File: config.mk
export PLATFORM = ihp-sg13g2
export DESIGN_NAME = decode_flat
export DESIGN_NICKNAME = d
export VERILOG_FILES = /design/src/rtl/decode_if.sv /design/src/rtl/decode.sv /design/src/flat_wrapper.sv
export SDC_FILE = /design/constraint.sdc
export NUM_CORES = 2
export LEC_CHECK = 0
export BUFFER_PORTS_ARGS = -buffer_cell sg13g2_buf_2
export CORE_MARGIN = 20
export CORE_UTILIZATION = 56
export CTS_CLUSTER_SIZE = 7
export DETAILED_ROUTE_END_ITERATION = 8
export PLACE_DENSITY = 0.75
export SLEW_MARGIN = 20
export SYNTH_ARGS = -nofsm -noshare
export SYNTH_HDL_FRONTEND = slang
export SYNTH_SLANG_ARGS = --single-unit
File: constraint.sdc
create_clock -name clk -period 2 [get_ports clk]
set_input_delay 0.1 -clock clk [delete_from_list [all_inputs] [get_ports clk]]
set_output_delay 0.1 -clock clk [all_outputs]
set_load 0.005 [all_outputs]
File: src/rtl/decode_if.sv
// Fetch-to-decode, decode-to-exec and writeback signals of the JARVIS decode stage.
// The master side drives instructions, exec back-pressure and writeback; decode is the slave.
interface decode_if #(
  parameter int WIDTH = 32
);
  logic             if_valid;
  logic [31:0]      if_instr;
  logic             if_ready;
  logic             ex_valid;
  logic             ex_ready;
  logic [5:0]       ex_op;
  logic [WIDTH-1:0] ex_in1;
  logic [WIDTH-1:0] ex_in2;
  logic [4:0]       ex_rd;
  logic             wb_en;
  logic [4:0]       wb_rd;
  logic [WIDTH-1:0] wb_data;

  modport master (
    output if_valid, if_instr, ex_ready, wb_en, wb_rd, wb_data,
    input  if_ready, ex_valid, ex_op, ex_in1, ex_in2, ex_rd
  );

  modport slave (
    input  if_valid, if_instr, ex_ready, wb_en, wb_rd, wb_data,
    output if_ready, ex_valid, ex_op, ex_in1, ex_in2, ex_rd
  );
endinterface

File: src/rtl/decode.sv
// JARVIS decode/operand-fetch: register file with write-through bypass, pending-write
// scoreboard for RAW stalls, and a single valid/ready output register toward exec.
module decode #(
  parameter int WIDTH = 32
) (
  input logic     clk,
  input logic     rst,
  decode_if.slave bus
);

  function automatic logic [WIDTH-1:0] sext16(input logic [15:0] v);
    return {{(WIDTH-16){v[15]}}, v};
  endfunction

  logic [WIDTH-1:0] regs [32];
  logic [31:0]      pending;

  logic             vld_p0;
  logic [5:0]       op_p0;
  logic [WIDTH-1:0] in1_p0;
  logic [WIDTH-1:0] in2_p0;
  logic [4:0]       rd_p0;

  logic [5:0]       op;
  logic [4:0]       rd, rs1, rs2;
  logic [15:0]      imm;
  logic             imm_form;
  logic             byp1, byp2, use1, use2, hazard, accept;
  logic [WIDTH-1:0] rdat1, rdat2, in2;
  logic [31:0]      pending_nxt;

  assign op       = bus.if_instr[31:26];
  assign rd       = bus.if_instr[25:21];
  assign rs1      = bus.if_instr[20:16];
  assign rs2      = bus.if_instr[15:11];
  assign imm      = bus.if_instr[15:0];
  assign imm_form = op[5];

  assign use1 = (rs1 != 5'd0);
  assign use2 = !imm_form && (rs2 != 5'd0);
  assign byp1 = bus.wb_en && (bus.wb_rd == rs1) && use1;
  assign byp2 = bus.wb_en && (bus.wb_rd == rs2) && (rs2 != 5'd0);

  // A writeback landing this cycle resolves the hazard through the bypass.
  assign hazard = (use1 && pending[rs1] && !byp1) || (use2 && pending[rs2] && !byp2);

  assign bus.if_ready = (!vld_p0 || bus.ex_ready) && !hazard;
  assign accept       = bus.if_valid && bus.if_ready;

  always_comb begin
    rdat1 = '0;
    rdat2 = '0;
    if (byp1)      rdat1 = bus.wb_data;
    else if (use1) rdat1 = regs[rs1];
    if (byp2)                rdat2 = bus.wb_data;
    else if (rs2 != 5'd0)    rdat2 = regs[rs2];
  end

  assign in2 = imm_form ? sext16(imm) : rdat2;

  // Set after clear: a newly accepted writer owns the register even if an older write lands now.
  always_comb begin
    pending_nxt = pending;
    if (bus.wb_en && (bus.wb_rd != 5'd0)) pending_nxt[bus.wb_rd] = 1'b0;
    if (accept && (rd != 5'd0))           pending_nxt[rd] = 1'b1;
  end

  // Stage p0: register file, scoreboard and exec output register.
  always_ff @(posedge clk) begin
    if (rst) begin
      for (int i = 0; i < 32; i++) regs[i] <= '0;
      pending <= '0;
      vld_p0  <= 1'b0;
      op_p0   <= '0;
      in1_p0  <= '0;
      in2_p0  <= '0;
      rd_p0   <= '0;
    end else begin
      if (bus.wb_en && (bus.wb_rd != 5'd0)) regs[bus.wb_rd] <= bus.wb_data;
      pending <= pending_nxt;
      if (accept) begin
        vld_p0 <= 1'b1;
        op_p0  <= op;
        in1_p0 <= rdat1;
        in2_p0 <= in2;
        rd_p0  <= rd;
      end else if (bus.ex_ready) begin
        vld_p0 <= 1'b0;
      end
    end
  end

  assign bus.ex_valid = vld_p0;
  assign bus.ex_op    = op_p0;
  assign bus.ex_in1   = in1_p0;
  assign bus.ex_in2   = in2_p0;
  assign bus.ex_rd    = rd_p0;

endmodule

File: src/flat_wrapper.sv
// flat-port wrapper written by rule: the top's interface ports become plain ports
module decode_flat 
#(
  parameter int WIDTH = 32
)
  (clk, rst, bus_if_valid, bus_if_instr, bus_ex_ready, bus_wb_en, bus_wb_rd, bus_wb_data, bus_if_ready, bus_ex_valid, bus_ex_op, bus_ex_in1, bus_ex_in2, bus_ex_rd);
  decode_if #(.WIDTH(WIDTH)) bus_i ();
  input logic clk;
  input logic rst;
  input wire logic [$bits(bus_i.if_valid)-1:0] bus_if_valid;
  input wire logic [$bits(bus_i.if_instr)-1:0] bus_if_instr;
  input wire logic [$bits(bus_i.ex_ready)-1:0] bus_ex_ready;
  input wire logic [$bits(bus_i.wb_en)-1:0] bus_wb_en;
  input wire logic [$bits(bus_i.wb_rd)-1:0] bus_wb_rd;
  input wire logic [$bits(bus_i.wb_data)-1:0] bus_wb_data;
  output wire logic [$bits(bus_i.if_ready)-1:0] bus_if_ready;
  output wire logic [$bits(bus_i.ex_valid)-1:0] bus_ex_valid;
  output wire logic [$bits(bus_i.ex_op)-1:0] bus_ex_op;
  output wire logic [$bits(bus_i.ex_in1)-1:0] bus_ex_in1;
  output wire logic [$bits(bus_i.ex_in2)-1:0] bus_ex_in2;
  output wire logic [$bits(bus_i.ex_rd)-1:0] bus_ex_rd;
  assign bus_i.if_valid = bus_if_valid;
  assign bus_i.if_instr = bus_if_instr;
  assign bus_i.ex_ready = bus_ex_ready;
  assign bus_i.wb_en = bus_wb_en;
  assign bus_i.wb_rd = bus_wb_rd;
  assign bus_i.wb_data = bus_wb_data;
  assign bus_if_ready = bus_i.if_ready;
  assign bus_ex_valid = bus_i.ex_valid;
  assign bus_ex_op = bus_i.ex_op;
  assign bus_ex_in1 = bus_i.ex_in1;
  assign bus_ex_in2 = bus_i.ex_in2;
  assign bus_ex_rd = bus_i.ex_rd;
  decode #(.WIDTH(WIDTH)) u_core (.clk(clk), .rst(rst), .bus(bus_i));
endmodule
==> out/results.ini <==
[sta]
hold_slack_ns = 0.0979
max_freq_mhz = 509
setup_viol = 0
finalClockSkew_ns = 0.0234
fanout_violations = 1
tns_ns = 0
hold_viol = 0
worstMarginPinSlew_ns = 0.625
fin_crit_sh_pct = 98.3
drv_slew = 0
slew_headroom_pct = 75.1
period_needed_ns = 1.97

[yosys]
yosysMostFrequentCell = dfrbpq_1
synthTopCellsByArea = dfrbpq_1, mux4_1, a22oi_1, mux2_1, inv_1
syn_inst = 6039
ys_ff_latch = 1099
yosys_warnings = 1
synth-main-ff-cell = dfrbpq_1
avgSynthCellArea_um2 = 18.6
synth_top_area_share_pct = 47.9
ys_top_cells_by_count = dfrbpq_1, a22oi_1, inv_1
synth_top_area_cell = dfrbpq_1
synth_area_um2 = 112000
ys_seq_area_share_pct = 47.9
yosysUniqueCellTypes = 38

[clock_tree]
numCtsBuffers = 206
clk_pin_slew_ns = 0.02
worstSkewPairLatency_ns = 0.44
cts_tree = built
root_buffer = buf_16
max-clock-path-buffers = 4
cts_setup_buffers = 0
h-tree-depth = 5
clock-sinks = 1099

[die]
pin_count = 151
well_tap_count = 0
dieArea_um2 = 238000
rows = 117
start_util_pct = 56.8
die_h_um = 488
core_area_um2 = 198000
die_w_um = 488

[setup_path]
crit_fanout = 8
slowest_delay_ns = 0.52
crit_type = input port to register
start_kind = input port
path_cells = buf_2 -> buf_4 -> buf_8 -> buf_2 -> buf_1 -> mux4_1 -> a22oi_1 -> a21o_1 -> a221oi_1 -> buf_4 -> mux2_1
ff2ff_setup_slack_ns = 0.20
worstSetupEndpointType = register
required_ns = 2.30
crit_slowest_cell = a221oi_1
cp_data_arrival_time_ns = 2.27

[placed_design]
port_buffers = 150
gp_congestion = 0.651
dpl.hpwl_um = 291000
place_inst = 7791
placed_area_um2 = 126000

[finish]
area_growth_pct = 21.7
final_area_um2 = 137000
n_fill_cell = 8661
regArea_um2 = 53800
drive_above_1_share_pct = 11.7
nets = 8124
utilization_pct = 69.1
multi_input_area_um2 = 45700
n_antenna_cell = 0
final_cells = 8051

[run]
drv_cap = 0

[routing]
dr.max_layer_used = Metal5
viasPerCell = 7.46
route.metal3.wl_um = 165000
wl_per_cell_um = 46.7
drt-pass1-iter-count = 5
drc = 0
wl_um = 376000
wl_metal4_um = 57700
initialDrtViolationCount = 7195
via_count = 60100
drtAntennaViolNets = 0
wirelength_metal2_um = 145000

[global_routing]
grt_pass1_wl_um = 516000
grt_max_degree = 17
antenna_found_initial = 3
grt_usage_pct = 19.8
grt_pass1_vias = 55800
grt-ovfl-total = 0

[hold_path]
hold_class = input port to register

[power_and_ir_drop]
ir_drop_uv = 21000
powerDensity_nw_per_um2 = 422
leakage_nw = 4800

[outcome]
violations = max-fanout violations
status = finished, violations left

[critical path: cells and delay by family]
kind                   cells  cell delay, ns
multiplexers               2            0.31
AO/OA/AOI/OAI              3            0.74
buffers and inverters      6            1.10
[stage by stage]
stage / power (mW) / worst slack (ns)
2_1_floorplan: 33.2 / 0.498
3_3_place_gp: 34.9 / -0.185
5_1_grt: 58.5 / -0.00465
6_report: 57.8 / 0.0334
4_1_cts: 57.2 / 0.0651
3_5_place_dp: 35.0 / -0.209
[final timing paths]
check,start,to,cells after the start
worst max-delay path,bus_if_instr[12],u_core.bus.ex_in2[16],11
worst min-delay path,bus_if_instr[8],u_core.bus.ex_in2[8],4
worst min register to register,u_core.bus.ex_in2[21],u_core.bus.ex_in2[21],2
worst max register to register,u_core.pending[5],u_core.bus.ex_in2[1],11
[flip-flops by register name, indices dropped and copies added, names as in the netlist]
register and flops:
u_core.bus.ex_in2 32, u_core.bus.ex_op 6, u_core.regs 992, u_core.bus.ex_valid 1, u_core.bus.ex_in1 32, u_core.pending 31
u_core.bus.ex_rd 5
[kinds of logic after synthesis]
family | share of synthesized area, %
compound gates | 15.3
xor+xnor | 0.129
mux | 17.0
simple gates | 8.21
other cells | 0.00646
buf+inv | 11.4
flops | 47.9
[per-layer routing]
metal	track usage [%]	vias up
Metal5	1.17	-
Metal1	-	25700
Metal4	5.13	488
Metal2	42.5	28100
Metal3	31.7	5813
[layout by cell type (no fill, tap or decap), types with 2 or more instances in the layout]
cell / n
buf_4: 152
and4_1: 4
buf_2: 429
nor2_1: 171
or3_1: 32
tiehi: 1099
dlygate4sd3_1: 52
mux2_1: 289
and3_1: 7
nand3_1: 48
buf_16: 211
inv_1: 901
nand2_1: 250
nor2_2: 2
and2_1: 40
a221oi_1: 138
nor3_1: 67
a21oi_2: 3
a21oi_1: 142
o21ai_1: 285
inv_2: 4
a22oi_1: 989
or4_1: 13
mux4_1: 364
buf_1: 668
nand2_2: 2
nor4_1: 28
nand3b_1: 11
nand4_1: 19
a21o_1: 41
buf_8: 126
nor4_2: 7
or2_1: 24
nand2b_1: 160
nor2b_1: 162
xnor2_1: 10
dfrbpq_1: 1099
[where the power goes]
group	switching, mW	internal (mW)	total (mW)
clock network	7.47	15.2	22.7
logic	2.85	2.00	4.85
registers	0.139	30.1	30.2
total	10.5	47.3	57.8
[final cells by class]
| class | instances | share of cell area (%) |
|---|---|---|
| multi-input combinational | 3310 | 33.4 |
| sequential | 1099 | 39.4 |
| inverter | 905 | 3.61 |
| timing repair buffer | 1429 | 10.9 |
| clock buffer | 209 | 6.93 |
| tie | 1099 | 5.83 |
[repair_timing]
action                                 4_1_cts  5_1_grt
endpoints found under the hold margin      195        0
resized for setup                            0        2
pin swaps                                    0        2
setup endpoints to repair                    1        2
hold buffers                                52        0
Note: power is estimated with default switching activity, not from simulation.
